==> src/rtl/ifu_pkg.sv <==
// Shared fetch-unit types and constants: NOP encoding, reset PC default, PC step,
// and the {pc, instr} record carried through the fetch buffer.
package ifu_pkg;
    localparam logic [31:0] NOP          = 32'h0000_0013;
    localparam logic [31:0] DEF_RESET_PC = 32'h0000_0000;
    localparam logic [31:0] PC_STEP      = 32'd4;

    typedef struct packed {
        logic [31:0] pc;
        logic [31:0] instr;
    } fetch_t;

    function automatic logic [31:0] align_word(input logic [31:0] a);
        return a & 32'hFFFF_FFFC;
    endfunction
endpackage

==> src/rtl/ifu_if.sv <==
// Instruction SRAM read port: request/ready handshake, data returns exactly one cycle
// after an accepted request. Master is the fetch unit, slave is the SRAM.
interface ifu_if;
    logic        req;
    logic [31:0] addr;
    logic        ready;
    logic        rvalid;
    logic [31:0] rdata;

    modport master (output req, output addr, input ready, input rvalid, input rdata);
    modport slave  (input req, input addr, output ready, output rvalid, output rdata);
endinterface

==> src/rtl/ifu_fifo.sv <==
// Synchronous fetch buffer, registered count; head visible combinationally (0-cycle read).
// Flush beats push; push and pop in the same cycle are allowed; caller guarantees no overflow.
module ifu_fifo #(
    parameter  int DEPTH = 2,
    parameter  int WIDTH = 64,
    localparam int AW    = $clog2(DEPTH),
    localparam int CW    = $clog2(DEPTH + 1)
) (
    input  logic             clk,
    input  logic             rst,
    input  logic             flush_i,
    input  logic             push_i,
    input  logic [WIDTH-1:0] din_i,
    input  logic             pop_i,
    output logic [WIDTH-1:0] head_o,
    output logic             empty_o,
    output logic [CW-1:0]    count_o
);
    logic [WIDTH-1:0] mem_q [DEPTH];
    logic [AW-1:0]    rd_q;
    logic [AW-1:0]    wr_q;
    logic [CW-1:0]    cnt_q;
    logic             full;

    always_ff @(posedge clk) begin
        if (rst || flush_i) begin
            rd_q  <= '0;
            wr_q  <= '0;
            cnt_q <= '0;
        end else begin
            if (push_i) begin
                mem_q[wr_q] <= din_i;
                wr_q        <= wr_q + AW'(1);
            end
            if (pop_i) begin
                rd_q <= rd_q + AW'(1);
            end
            cnt_q <= cnt_q + CW'(push_i) - CW'(pop_i);
        end
    end

    assign full    = (cnt_q == CW'(DEPTH));
    assign empty_o = (cnt_q == '0);
    assign count_o = cnt_q;
    assign head_o  = mem_q[rd_q];

    no_overflow: assert property (@(posedge clk) disable iff (rst)
        !(push_i && full && !pop_i && !flush_i));
endmodule

==> src/rtl/ifu.sv <==
// Instruction fetch: PC + credit-limited SRAM reads into a small buffer; req->decode in 2 cycles,
// 1 instr/cycle sustained. ls_hold_i freezes delivery (fetch stops when credits run out); jump_i flushes.
module ifu
    import ifu_pkg::*;
#(
    parameter logic [31:0] RESET_PC   = DEF_RESET_PC,
    parameter int          FIFO_DEPTH = 2
) (
    input  logic         clk,
    input  logic         rst,
    input  logic         jump_i,
    input  logic [31:0]  jump_addr_i,
    input  logic         ls_hold_i,
    ifu_if.master        imem,
    output logic [31:0]  instr_o,
    output logic [31:0]  pc_o,
    output logic         instr_valid_o
);
    localparam int CW = $clog2(FIFO_DEPTH + 1);

    logic [31:0]   pc_q, pc_d;
    logic [31:0]   req_pc_q, req_pc_d;
    logic [CW-1:0] out_q, out_d;
    logic [CW-1:0] drop_q, drop_d;
    logic [CW-1:0] fifo_count;
    logic [CW:0]   used;
    logic          empty, pop, push, accept, rsp;
    fetch_t        head, push_dat;

    // A same-cycle pop frees a slot, so credits count it to keep the stream at full rate.
    assign pop        = !empty && !ls_hold_i && !jump_i;
    assign used       = {1'b0, fifo_count} + {1'b0, out_q} - (CW+1)'(pop);
    assign imem.req   = !rst && !jump_i && (used < (CW+1)'(FIFO_DEPTH));
    assign imem.addr  = pc_q;
    assign accept     = imem.req && imem.ready;
    // rvalid with nothing in flight (e.g. straight after reset) is stale and ignored.
    assign rsp        = imem.rvalid && (out_q != '0);
    assign push       = rsp && (drop_q == '0) && !jump_i;
    assign push_dat   = '{pc: req_pc_q, instr: imem.rdata};

    always_comb begin
        pc_d     = pc_q;
        req_pc_d = req_pc_q;
        drop_d   = drop_q;
        out_d    = out_q - CW'(rsp) + CW'(accept);
        if (accept) begin
            pc_d     = pc_q + PC_STEP;
            req_pc_d = pc_q;
        end
        if (jump_i) begin
            pc_d   = align_word(jump_addr_i);
            drop_d = out_d;
        end else if (rsp && (drop_q != '0)) begin
            drop_d = drop_q - CW'(1);
        end
    end

    always_ff @(posedge clk) begin
        if (rst) begin
            pc_q     <= RESET_PC;
            req_pc_q <= RESET_PC;
            out_q    <= '0;
            drop_q   <= '0;
        end else begin
            pc_q     <= pc_d;
            req_pc_q <= req_pc_d;
            out_q    <= out_d;
            drop_q   <= drop_d;
        end
    end

    ifu_fifo #(
        .DEPTH (FIFO_DEPTH),
        .WIDTH ($bits(fetch_t))
    ) u_fifo (
        .clk     (clk),
        .rst     (rst),
        .flush_i (jump_i),
        .push_i  (push),
        .din_i   (push_dat),
        .pop_i   (pop),
        .head_o  (head),
        .empty_o (empty),
        .count_o (fifo_count)
    );

    assign instr_valid_o = pop;
    assign instr_o       = pop ? head.instr : NOP;
    assign pc_o          = empty ? pc_q : head.pc;
endmodule

==> src/flat_wrapper.sv <==
// flat-port wrapper written by rule: the top's interface ports become plain ports
module ifu_flat import ifu_pkg::*;
#(
    parameter logic [31:0] RESET_PC   = DEF_RESET_PC,
    parameter int          FIFO_DEPTH = 2
)
  (clk, rst, jump_i, jump_addr_i, ls_hold_i, instr_o, pc_o, instr_valid_o, imem_req, imem_addr, imem_ready, imem_rvalid, imem_rdata);
  ifu_if imem_i ();
  input  logic clk;
  input  logic rst;
  input  logic jump_i;
  input  logic [31:0] jump_addr_i;
  input  logic ls_hold_i;
  output logic [31:0] instr_o;
  output logic [31:0] pc_o;
  output logic instr_valid_o;
  output wire logic [$bits(imem_i.req)-1:0] imem_req;
  output wire logic [$bits(imem_i.addr)-1:0] imem_addr;
  input wire logic [$bits(imem_i.ready)-1:0] imem_ready;
  input wire logic [$bits(imem_i.rvalid)-1:0] imem_rvalid;
  input wire logic [$bits(imem_i.rdata)-1:0] imem_rdata;
  assign imem_req = imem_i.req;
  assign imem_addr = imem_i.addr;
  assign imem_i.ready = imem_ready;
  assign imem_i.rvalid = imem_rvalid;
  assign imem_i.rdata = imem_rdata;
  ifu #(.RESET_PC(RESET_PC), .FIFO_DEPTH(FIFO_DEPTH)) u_core (.clk(clk), .rst(rst), .jump_i(jump_i), .jump_addr_i(jump_addr_i), .ls_hold_i(ls_hold_i), .imem(imem_i), .instr_o(instr_o), .pc_o(pc_o), .instr_valid_o(instr_valid_o));
endmodule
==> config.mk <==
export PLATFORM = asap7
export DESIGN_NAME = ifu_flat
export DESIGN_NICKNAME = d
export VERILOG_FILES = /design/src/rtl/ifu_pkg.sv /design/src/rtl/ifu_if.sv /design/src/rtl/ifu_fifo.sv /design/src/rtl/ifu.sv /design/src/flat_wrapper.sv
export SDC_FILE = /design/constraint.sdc
export NUM_CORES = 1
export LEC_CHECK = 0
export ABC_AREA = 1
export BUFFER_PORTS_ARGS = -buffer_cell BUFx2_ASAP7_75t_R
export CORE_ASPECT_RATIO = 0.5
export CORE_MARGIN = 1
export CORE_UTILIZATION = 55
export CORNER = BC
export DETAILED_ROUTE_END_ITERATION = 12
export MAX_ROUTING_LAYER = M5
export PLACE_DENSITY = 0.79
export SETUP_SLACK_MARGIN = 10.0
export SLEW_MARGIN = 40
export SYNTH_ARGS = -nofsm -noshare
export SYNTH_HDL_FRONTEND = slang
export SYNTH_SLANG_ARGS = --single-unit
export TNS_END_PERCENT = 5
==> constraint.sdc <==
# times in ps, capacitances in fF
create_clock -name clk -period 340 [get_ports clk]
set_input_delay 51 -clock clk [delete_from_list [all_inputs] [get_ports clk]]
set_output_delay 51 -clock clk [all_outputs]
set_load 5 [all_outputs]
---- Word-level counts from Yosys, hierarchy flattened ----
Memories as Yosys holds them, arrays and structs flattened. A register that Yosys moved wholly into a read port is not among the register bits.
Index checks and enable logic that the tools add are counted.
Widths: inputs -> output; s select.
operators by class
  reduce and logical (&&, ||, !) cells .... 21
  order comparisons ....................... 1
  multiplexer cells ....................... 11
  add/subtract/negate cells ............... 10
operators by type and width
  operator               number
  $mux 32                4
  $add 32x3->32 const B  1
  $logic_and 1x1->1      9
  $reduce_bool 2->1      4
  $mux 1                 5
  $add 2x1->2            2
  $logic_not 1->1        4
  $logic_not 2->1        2
  $mux 2                 2
  $sub 2x1->2            2
  $add 2x2->3            1
  $lt 3x2->1 const B     1
  $sub 3x1->3            1
  $add 1x1->1 const B    2
  $reduce_or 2->1        1
  $sub 2x1->2 const B    1
  $logic_or 1x1->1       1
storage, ports and cells
  word-level logic and storage cells ...... 52
  bits in writable memories ............... 128
  input bits .............................. 70
  output and inout bits ................... 98
  register bits ........................... 72
  memories ................................ 1
memories
  memory               words  bits a word  rd ports  clocked after Yosys merged registers in  wr ports  line            RTL
  u_core.u_fifo.mem_q  2      64           1         1                                        1         ifu_fifo.sv:19  logic [WIDTH-1:0] mem_q [DEPTH];

---- Longest topological paths before layout ----
Gate-level depths: netlist of run 1.
  depth in word-level cells ............... 10
  depth in mapped cells ................... 13
  mapped depth without buffers ............ 12

---- By module ----
A second synthesis of run 1 with hierarchy kept.
second synthesis, totals
  cells, all modules ...................... 1199
  area, all modules ....................... 155.190 um^2
by module, submodules not included
  module    instances  cells an instance  area an instance (um^2)  seq. area each (um^2)
  ifu_fifo  1          653                91.825                   38.783
  ifu       1          546                63.365                   18.662

---- Least setup slack after synthesis of run 1 ----
Ideal clock, no wire load.
  path type ............................... in2reg
  start ................................... input port jump_i
  end ..................................... register u_core.pc_q[31] (netlist: u_core.imem.addr[31])
  library setup time ...................... 11.6 ps
  buffers on the path ..................... 2
  arrival time ............................ 242.6 ps
  path slack .............................. 85.8 ps
  cell stages on the path ................. 13
  data required time ...................... 328.4 ps
  cells stage by stage .................... BUFx3 -> NOR2x2 -> NAND2x2 -> NOR2x1 -> OAI21x1 -> NOR2x1 -> OAI21x1 -> NAND2x2 -> OAI21x1 -> INVx3 -> BUFx4f -> NAND2x1 -> AOI21x1
between the ends
  word-level cells in the longest chain between the ends .. 7
  elaborated cells between the ends (all ways) .. 9
  those cells by class .................... add/sub: 1; order compare: 1; mux: 1; reduce/logical: 6
RTL lines
  item                                line                  RTL
  start: declaration                  flat_wrapper.sv:11    input logic jump_i;
  $logic_not 1->1                     ifu.sv:31, ifu.sv:33
  $logic_and 1x1->1                   ifu.sv:31             assign pop = !empty && !ls_hold_i && !jump_i;
  $sub 3x1->3                         ifu.sv:32             assign used = {1'b0, fifo_count} + {1'b0, out_q} - (CW+1)'(pop);
  $lt 3x2->1                          ifu.sv:33             assign imem.req = !rst && !jump_i && (used < (CW+1)'(FIFO_DEPTH));
  $logic_and 1x1->1                   ifu.sv:33
  $logic_and 1x1->1                   ifu.sv:35             assign accept = imem.req && imem.ready;
  $reduce_bool 2->1 (no source line)  -
  end signal: assignment              ifu.sv:65             pc_q <= pc_d;
  end: declaration                    ifu.sv:21             logic [31:0] pc_q, pc_d;
Parallel ways exist; a longest one is shown, timed or not.
A chain may end at the register's enable or synchronous reset.

==> impl_results.md, run 1 <==
* Synth-to-layout area growth at 12.48%
* Worst-path clk slew at 14 ps
* Routed len/inst at 2.083 um
* Die area at 336.0 um2
* Worst skew pair latency at 62 ps
* First drt pass iteration count at 4
* # nets final at 1395
* Root buffer cell: BUFx8
* Gr usage total at 0.1420
* Antenna-violating nets left at 0
* Final Hold Fails at 0
* Ys async rst share at 0
* Worst Setup End Kind: output pin
* Core area at 259.6 um2
* Ratio of final minimum period to clock period at 0.9521
* CTS tree: done
* Ant diodes at 0
* Synth cell count leaders: 220 x AO21x1, 193 x DFFHQNx1, 150 x INVx1
* Number of DRC markers in iteration 0 at 234
* Slew margin rel. at 0.3253
* Maximum root-to-sink buffer count at 2
* Crit-path max FO at 94
* Detailed-route via count at 10330
* RSZ-0062 raised after global routing: false
* Synth unique cells at 30
* Initial cell density of the core at 0.5576
* Die width at 24.94 um
* Crit path time final at 323.7 ps
* Sink Count at 193
* Pin count of the biggest net entering global routing at 95
* Post-synth top area share at 0.3887
* H-tree level count at 4
* Routed Wire Length at 2962 um
* Residual DRC at 0
* Arrival @ worst endpoint at 273 ps
* Share of layout cells above drive strength 1 at 0.2758
* Post-synthesis sequential area ratio at 0.3887
* Top post-synthesis cells by area: DFFHQNx1 39%, AO21x1 13%, NOR2x1 7.4%, NAND2x1 7.3%, AOI21x1 5.7%
* I/O pin cnt at 168
* Vias in the first global route at 9842
* Synth warnings at 1
* Syn Area/Cell at 0.1203 um2
* CP required at 289 ps
* Startpoint types: flip-flop
* Hold crit path type: input port to flip-flop
* Max Transition Viols Final at 0
* Outcome: finished, final reports clean
* Worst hold stages at 3
* Remaining Overflow, GRT at 0
* Setup TNS at 0 ps
* Hold Crit Start: jump_addr_i[11]
* Yosys reg bits at 193
* FMAX at 3.089 GHz
* Reg2Reg Setup Slack at 49 ps
* Final Util at 0.6272
* CP Class: flip-flop to output pin
* Top-count cell post-synth: AO21x1
* Final GP Congestion at 0.6316
* MaxCap Viol Count at 0
* Num CTS Buffers at 17
* Std-Cell Rows at 42
* Syn Std Cell Area at 144.8 um2
* Synth Instances at 1203
* I/O Buffers at 161
* Clock Skew at 6.552 ps
* Reg-to-Reg End: u_core.imem.addr[24]
* HPWL after DPL at 2035 um
* Final setup vio count at 0
* Largest area contributor in the synthesized netlist: DFFHQNx1
* Synth Flop Type: DFFHQNx1
* Maximum vdd ir drop at 8409 uV
* Slew @ Worst Pin at 215.9 ps
* P_leak at 0.1068 uW
* Crit Reg-Reg Startpoint: u_core.imem.addr[2]
* Avg Vias per Cell at 7.261
* First-pass GRT wire length at 4735 um
* Hold endpoint: u_core.imem.addr[11]
* DIE HEIGHT at 13.47 um
* Reg2Reg Depth at 12
* Power per cell area at 13450 nW/um2
[critical path: stages, from the launching register on]
cell,delay [ps]
DFFHQNx2,44
BUFx6f,32
AO21x1,40
OA21x2,15
BUFx2,19
[per-stage QoR]
stage	std cells	setup slack, ps	total power (uW)	cell area [um2]	hold slack [ps]
floorplan	1206	85.76	1195	144.9	40.13
global placement	1385	40.34	1247	154.7	40.90
detailed placement	1385	37.62	1250	154.7	41.24
CTS	1422	24.78	2198	162.8	0.1846
global route	1422	14.20	2241	162.8	1.121
finish	1422	16.29	2191	162.8	3.178
[kinds of logic (layout without fill, tap and decap cells)]
logic type             after synthesis  after routing  synth area share
flip-flops                         193            193            0.3887
AO/OA/AOI/OAI                      403            403            0.2769
AND/OR/NAND/NOR                    342            342            0.2146
XOR/XNOR                            24             24           0.02669
other                                1              4         0.0003021
buffers and inverters              240            372           0.09275
[state kept, by name (all words and copies together) (netlist names), named ones only]
| signal | flops |
|---|---|
| u_core.out_q | 2 |
| u_core.u_fifo.mem_q | 124 |
| u_core.u_fifo.wr_q | 1 |
| u_core.imem.addr | 30 |
| u_core.drop_q | 2 |
| u_core.req_pc_q | 30 |
| u_core.u_fifo.count_o | 2 |
| u_core.u_fifo.rd_q | 1 |
[worst max path at each step]
stage                     slack, ps                     start  cells past startpoint                         end
after floorplan                  86                    jump_i                     13        u_core.imem.addr[31]
after global placement           40               imem_rvalid                     10  u_core.u_fifo.mem_q[1][10]
after detailed placement         38               imem_rvalid                     10  u_core.u_fifo.mem_q[1][29]
after CTS                        25  u_core.u_fifo.count_o[1]                      7                    pc_o[21]
after global routing             14  u_core.u_fifo.count_o[0]                      7                    pc_o[12]
final                            16                 flip-flop                      4                    pc_o[21]
[power by group]
group	total, uW	internal, uW	switching, uW
Sequential	962	931	31.0
Combinational	264	117	147
Clock	965	612	353
Total	2190	1660	531
[area by class of cell]
type	count	area (um2)
tap	84	2.449
clock inverter	4	0.3353
sequential	193	56.29
tie	4	0.1750
clock buffer	28	7.334
timing repair buffer	187	14.35
inverter	153	6.765
fill	1319	96.80
multi-input combinational	769	75.15
[metal layers]
metal,GRT usage,up-vias,wire length [um]
M2,0.2383,5514,1114
M4,0.03291,150,262
M3,0.2287,566,1464
M5,0.02997,0,120
M6,-,0,0
M1,-,4095,-
M7,-,-,0
[layout by cell type, fill, tap and decap left out, types with 16 or more instances in the layout]
cell / instances
AND2x2: 42
AND3x1: 37
AO21x1: 220
AOI21x1: 71
BUFx16f: 16
BUFx2: 163
BUFx3: 19
DFFHQNx1: 192
INVx1: 149
NAND2x1: 118
NOR2x1: 122
OA21x2: 70
OAI21x1: 25
XOR2x2: 23
[timing repair]
action,CTS,global route
hold endpoints to repair,1,0
gates resized for setup,1,0
setup endpoints to repair,53,0
setup buffers,4,0
hold buffers,1,0
Note: power is estimated with default switching activity, not from simulation.
==> run 2, diff against run 1 <==
CAP_MARGIN = 20   (was not set)
CTS_BUF_LIST = BUFx16f_ASAP7_75t_R   (was not set)
==> run 2 against run 1 <==
Power shrank 5.0%. Non-clock buffer count shrank 2. Design area shrank 0.71%. Global-route usage is essentially flat. Worst hold slack gained 8.1 ps. Critical endpoint is now pc_o[12]. Largest power group is now registers.
==> impl_results.md, run 2 (synthesized netlist as in run 1, its figures left out) <==
* Slew @ Worst Pin at 203.4 ps (-12.55 ps)
* Routed Wire Length at 2959 um (-0.10%)
* Maximum vdd ir drop at 8042 uV (-4.4%)
* Core area at 259.6 um2 (unchanged)
* Most flop-heavy register: u_core.u_fifo.mem_q
* Ratio of final minimum period to clock period at 0.9119 (-0.04022)
* Final-layout fill cell count at 1319 (unchanged)
* # nets final at 1393 (-0.14%)
* RSZ-0062 raised after global routing: false
* Root buffer cell: BUFx16f
* Vias in the first global route at 9801 (-0.42%)
* Antenna-violating nets left at 0 (unchanged)
* Avg Vias per Cell at 7.258 (about the same)
* Arrival @ worst endpoint at 259 ps (-14 ps)
* Max Transition Viols Final at 0 (unchanged)
* Inst Count DP at 1385 (unchanged)
* Worst skew pair latency at 54 ps (-8 ps)
* P_leak at 0.1056 uW (-1.1%)
* Final Hold Fails at 0 (unchanged)
* Power per cell area at 12870 nW/um2 (-4.3%)
* Share of layout cells above drive strength 1 at 0.2740 (-0.001833)
* FMAX at 3.225 GHz (+4.4%)
* Residual DRC at 0 (unchanged)
* Std-Cell Rows at 42 (unchanged)
* I/O Buffers at 161 (unchanged)
* Num CTS Buffers at 17 (unchanged)
* Sink Count at 193 (unchanged)
* Number of DRC markers in iteration 0 at 162 (-31%)
* Setup TNS at 0 ps (unchanged)
* Pin count of the biggest net entering global routing at 95 (unchanged)
* Clock Skew at 10.98 ps (+4.429 ps)
* Worst-path clk slew at 14 ps (about the same)
* Reg2Reg Setup Slack at 51 ps (+2 ps)
* Maximum root-to-sink buffer count at 2 (unchanged)
* Die width at 24.94 um (unchanged)
* Commonest non-fill, non-tap cell in the layout: AO21x1
* Gr usage total at 0.1416 (-0.0003980)
* Synth-to-layout area growth at 11.68%
* Final GP Congestion at 0.6316 (unchanged)
* Ant diodes at 0 (unchanged)
* Crit-path max FO at 30 (-68%)
* HPWL after DPL at 2035 um (unchanged)
* Outcome: finished, final reports clean
* Remaining Overflow, GRT at 0 (unchanged)
* Worst Setup End Kind: output pin
* MaxCap Viol Count at 0 (unchanged)
* Slew margin rel. at 0.3645 (+0.03922)
* First drt pass iteration count at 4 (unchanged)
* Final setup vio count at 0 (unchanged)
* CTS tree: done
* CP required at 289 ps (about the same)
* H-tree level count at 4 (unchanged)
* Startpoint types: flip-flop
* CP Class: flip-flop to output pin
* Most frequent cells in the layout: 220 x AO21x1, 192 x DFFHQNx1, 161 x BUFx2
* Hold crit path type: input port to flip-flop
* Post-Layout Cell Count at 1420 (-0.14%)
* Initial cell density of the core at 0.5576 (unchanged)
* First-pass GRT wire length at 4725 um (-0.21%)
* Die area at 336.0 um2 (unchanged)
* Max FFs per register at 124 (unchanged)
* Post-CTS Hold Buffers at 0 (-1)
* Detailed-route via count at 10310 (-0.17%)
* Crit path time final at 310.0 ps (-13.67 ps)
* Routed len/inst at 2.084 um (about the same)
* DIE HEIGHT at 13.47 um (unchanged)
* I/O pin cnt at 168 (unchanged)
## run 2: cell count changes in the layout (fill, tap and decap cells not counted), sizes merged
cell | previous run | this run
BUF | 215 | 203
INV | 157 | 167
## run 2: worst max-delay path, cell delays in order, from the launching register on
cell and delay, ps:
DFFHQNx1 55, NAND2x2 29, INVx1 9, BUFx3 31, AO21x1 25, AO21x1 18, OA21x2 14, BUFx2 19
## run 2: where the power goes
group	internal [uW]	switching (uW)
clock	499	356
combinational	117	147
sequential	931	31.0
total	1550	533
## run 2: final timing paths
kind	from	depth (start not counted)	end
worst min register to register	u_core.req_pc_q[11]	1	u_core.req_pc_q[11]
worst min-delay path	jump_addr_i[11]	3	u_core.imem.addr[11]
worst max-delay path	u_core.u_fifo.count_o[1]	7	pc_o[12]
worst max register to register	u_core.out_q[0]	8	u_core.u_fifo.mem_q[1][13]
## run 2: layer usage
metal	GRT usage	wire, um
M2	0.2372	1118
M3	0.2289	1466
M4	0.02714	245
M5	0.03544	129
M6	-	0
M7	-	0
## run 2: metrics by stage
step           instance area [um2]  hold WS [ps]  power (uW)  setup slack (ps)    util
3_3_place_gp                 154.7         40.90        1247             40.34  0.5960
3_5_place_dp                 154.7         41.24        1250             37.62  0.5960
2_1_floorplan                144.9         40.13        1195             85.76       -
5_1_grt                      161.7         9.943        2130             22.65  0.6228
6_report                     161.7         11.30        2081             29.97  0.6228
4_1_cts                      161.4         10.41        2086             10.53  0.6217
## run 2: what timing repair did
action | CTS | global route
setup buffers | 0 | 3
resized for setup | 1 | 0
endpoints found under the setup margin | 23 | 53
hold endpoints to repair | 0 | 0
pin swaps | 0 | 1
## run 2: layout make-up
class                   count  area [um2]  area share
flip-flops and latches    193       56.29      0.3482
tie cells                   4      0.1750    0.001082
multi-input cells         769       75.15      0.4647
repair buffers            185       14.19     0.08774
well taps                  84       2.449     0.01515
clock buffers              18       5.774     0.03571
inverters                 153       6.765     0.04184
clock inverters            14      0.9040    0.005591
==> run 3, diff against run 2 <==
MAX_ROUTING_LAYER = not set   (was M5)
==> run 3 against run 2 <==
Global-route usage decreased by 3.4 points. Die area unchanged. Wire length increased by 0.37%. Critical path depth unchanged. Clock power decreased by 3.0%. Critical endpoint unchanged. Design area decreased by 0.21%. Sequential share of layout area increased by 0.072 points. Critical path type unchanged. First-iteration DRC count increased by 62%. Utilization decreased by 0.13 points. Worst setup slack improved by 0.22 ps.
==> impl_results.md, run 3 (synthesized netlist as in run 1, its figures left out) <==
* Root buffer cell: BUFx16f
* Crit Reg-Reg Startpoint: u_core.imem.addr[2]
* Share of layout cells above drive strength 1 at 0.2727 (-0.001293)
* I/O pin cnt at 168 (unchanged)
* Antenna-violating nets left at 0 (unchanged)
* Final Hold Fails at 0 (unchanged)
* Slew @ Worst Pin at 169.0 ps (-34.34 ps)
* CP Class: flip-flop to output pin
* Worst path slowest cell: DFFHQNx1
* Outcome: finished, final reports clean
* Remaining Overflow, GRT at 0 (unchanged)
* Reg2Reg Setup Slack at 46 ps (-5 ps)
* Detailed-route via count at 10360 (+0.50%)
* Maximum vdd ir drop at 5801 uV (-28%)
* CP cell instances: NAND2x2 -> INVx1 -> BUFx3 -> AO21x1 -> AO21x1 -> OA21x2 -> BUFx2
* WP buf/inv at 3 (unchanged)
* H-tree level count at 4 (unchanged)
* Clock Skew at 10.87 ps (-0.1131 ps)
* Worst path max stage delay at 57 ps (+2 ps)
* Final Cell Area at 161.4 um2 (-0.21%)
* Routed len/inst at 2.093 um (+0.44%)
* Worst-path clk slew at 10 ps (-4 ps)
* Worst hold stages at 3 (unchanged)
* Gr usage total at 0.1081 (-0.03355)
* Residual DRC at 0 (unchanged)
* Arrival @ worst endpoint at 259 ps (about the same)
* WL M3 at 1488 um (+1.5%)
* Slew margin rel. at 0.4718 (+0.1073)
* Crit path time final at 309.8 ps (-0.2246 ps)
* Maximum root-to-sink buffer count at 2 (unchanged)
* First-pass GRT wire length at 4688 um (-0.78%)
* RSZ-0062 raised after global routing: false
* Ant diodes at 0 (unchanged)
* Hold endpoint: u_core.imem.addr[11]
* Avg Vias per Cell at 7.300 (+0.58%)
* Number of DRC markers in iteration 0 at 263 (+62%)
* Setup TNS at 0 ps (unchanged)
* Std-Cell Rows at 42 (unchanged)
* Cell Area, Placed at 154.7 um2 (unchanged)
* Hold crit path type: input port to flip-flop
* Most flop-heavy register: u_core.u_fifo.mem_q
* Startpoint types: flip-flop
* Final GP Congestion at 0.5736 (-9.2%)
* Initial cell density of the core at 0.5576 (unchanged)
* Sink Count at 193 (unchanged)
* Pin count of the biggest net entering global routing at 95 (unchanged)
* M4 routed WL at 289 um (+18%)
* Max Transition Viols Final at 0 (unchanged)
* Final-layout fill cell count at 1376 (+4.3%)
* Num CTS Buffers at 17 (unchanged)
* Highest routed layer: M5
* Core area at 259.6 um2 (unchanged)
* Final setup vio count at 0 (unchanged)
* WL M2 at 1081 um (-3.3%)
* Most used cell, CP: AO21x1
* FMAX at 3.228 GHz (about the same)
* Die width at 24.94 um (unchanged)
* Routed Wire Length at 2970 um (+0.37%)
* Power per cell area at 12730 nW/um2 (-1.1%)
* Worst skew pair latency at 54 ps (about the same)
* Vias in the first global route at 9875 (+0.76%)
* Crit-path max FO at 30 (unchanged)
* Cell family with most CP delay: buffers and inverters
* P_leak at 0.1052 uW (-0.36%)
* Most frequent cells in the layout: 220 x AO21x1, 192 x DFFHQNx1, 161 x BUFx2
* Post-CTS Hold Buffers at 0 (unchanged)
* MaxCap Viol Count at 0 (unchanged)
* Final setup margin at 30.19 ps (+0.2246 ps)
* Reg2Reg Depth at 12 (+4)
* Ratio of final minimum period to clock period at 0.9112 (about the same)
* HPWL after DPL at 2034 um (about the same)
* Register Area at 56.29 um2 (unchanged)
* # nets final at 1392 (-0.072%)
* Synth-to-layout area growth at 11.45%
* Dpl ws at 38.35 ps (+0.7265 ps)
* I/O Buffers at 161 (unchanged)
* CTS tree: done
* Hold Crit Start: jump_addr_i[11]
* First drt pass iteration count at 5 (+1)
* Die area at 336.0 um2 (unchanged)
* Multi-input gate area at 75.15 um2 (unchanged)
* Max FFs per register at 124 (unchanged)
* Commonest non-fill, non-tap cell in the layout: AO21x1
* CP required at 289 ps (about the same)
* DIE HEIGHT at 13.47 um (unchanged)
* Reg-to-Reg End: u_core.imem.addr[24]
* Worst Setup End Kind: output pin
run 3: cell types whose count changed in the layout (fill, tap and decap cells not counted):
cell,before,now
INVx1,150,151
BUFx16f,18,17
INVx3,4,3
INVx5,0,1
BUFx3,18,17
run 3: worst max path at each step:
| stage | start | to | depth (start not counted) |
|---|---|---|---|
| 2_1_floorplan | jump_i | u_core.imem.addr[31] | 13 |
| 3_3_place_gp | imem_rvalid | u_core.u_fifo.mem_q[1][10] | 10 |
| 3_5_place_dp | imem_rvalid | u_core.u_fifo.mem_q[0][47] | 10 |
| 4_1_cts | u_core.u_fifo.count_o[0] | pc_o[21] | 7 |
| 5_1_grt | u_core.u_fifo.count_o[0] | pc_o[10] | 7 |
| 6_report | u_core.u_fifo.count_o[0] | pc_o[12] | 7 |
run 3: layout make-up:
cell class / instances / area share
clock inverters: 15 / 0.006054
inverters: 153 / 0.04193
well taps: 84 / 0.01518
repair buffers: 184 / 0.08738
clock buffers: 17 / 0.03379
flip-flops and latches: 193 / 0.3489
tie cells: 4 / 0.001084
multi-input cells: 769 / 0.4657
run 3: metrics by stage:
| step | util | std cells | hold slack, ps | total power [uW] |
|---|---|---|---|---|
| finish | 0.6215 | 1419 | 13.02 | 2054 |
| global route | 0.6215 | 1419 | 10.46 | 2102 |
| CTS | 0.6208 | 1417 | 10.66 | 2059 |
| detailed placement | 0.5960 | 1385 | 41.26 | 1250 |
| global placement | 0.5960 | 1385 | 40.90 | 1247 |
| floorplan | - | 1206 | 40.13 | 1195 |
run 3: power by group:
group	total (uW)	internal, uW	switching (uW)
clock	829	475	354
sequential	963	932	31.1
combinational	263	117	146
run 3: repair_timing:
item,in CTS,in global routing
endpoints found under the setup margin,23,48
gates resized for setup,1,0
setup buffers,0,2
pin swaps,0,1
run 3: layer usage:
| layer | up-vias | GRT usage |
|---|---|---|
| M7 | - | 0 |
| M5 | 0 | 0.02872 |
| M4 | 147 | 0.03222 |
| M2 | 5529 | 0.2360 |
| M3 | 595 | 0.2280 |
| M6 | 0 | 0 |
| M1 | 4088 | - |
run 3: worst reg2reg max path, stage by stage (launching register included):
cell      delay, ps
DFFHQNx1         48
NOR2x1           23
NAND2x1          24
NOR2x1           17
NAND2x1          31
NOR2x1           25
NAND2x1          34
INVx2            20
NAND2x1          13
NAND2x1           8
OAI21x1          10
NAND2x1          10
AOI21x1          10
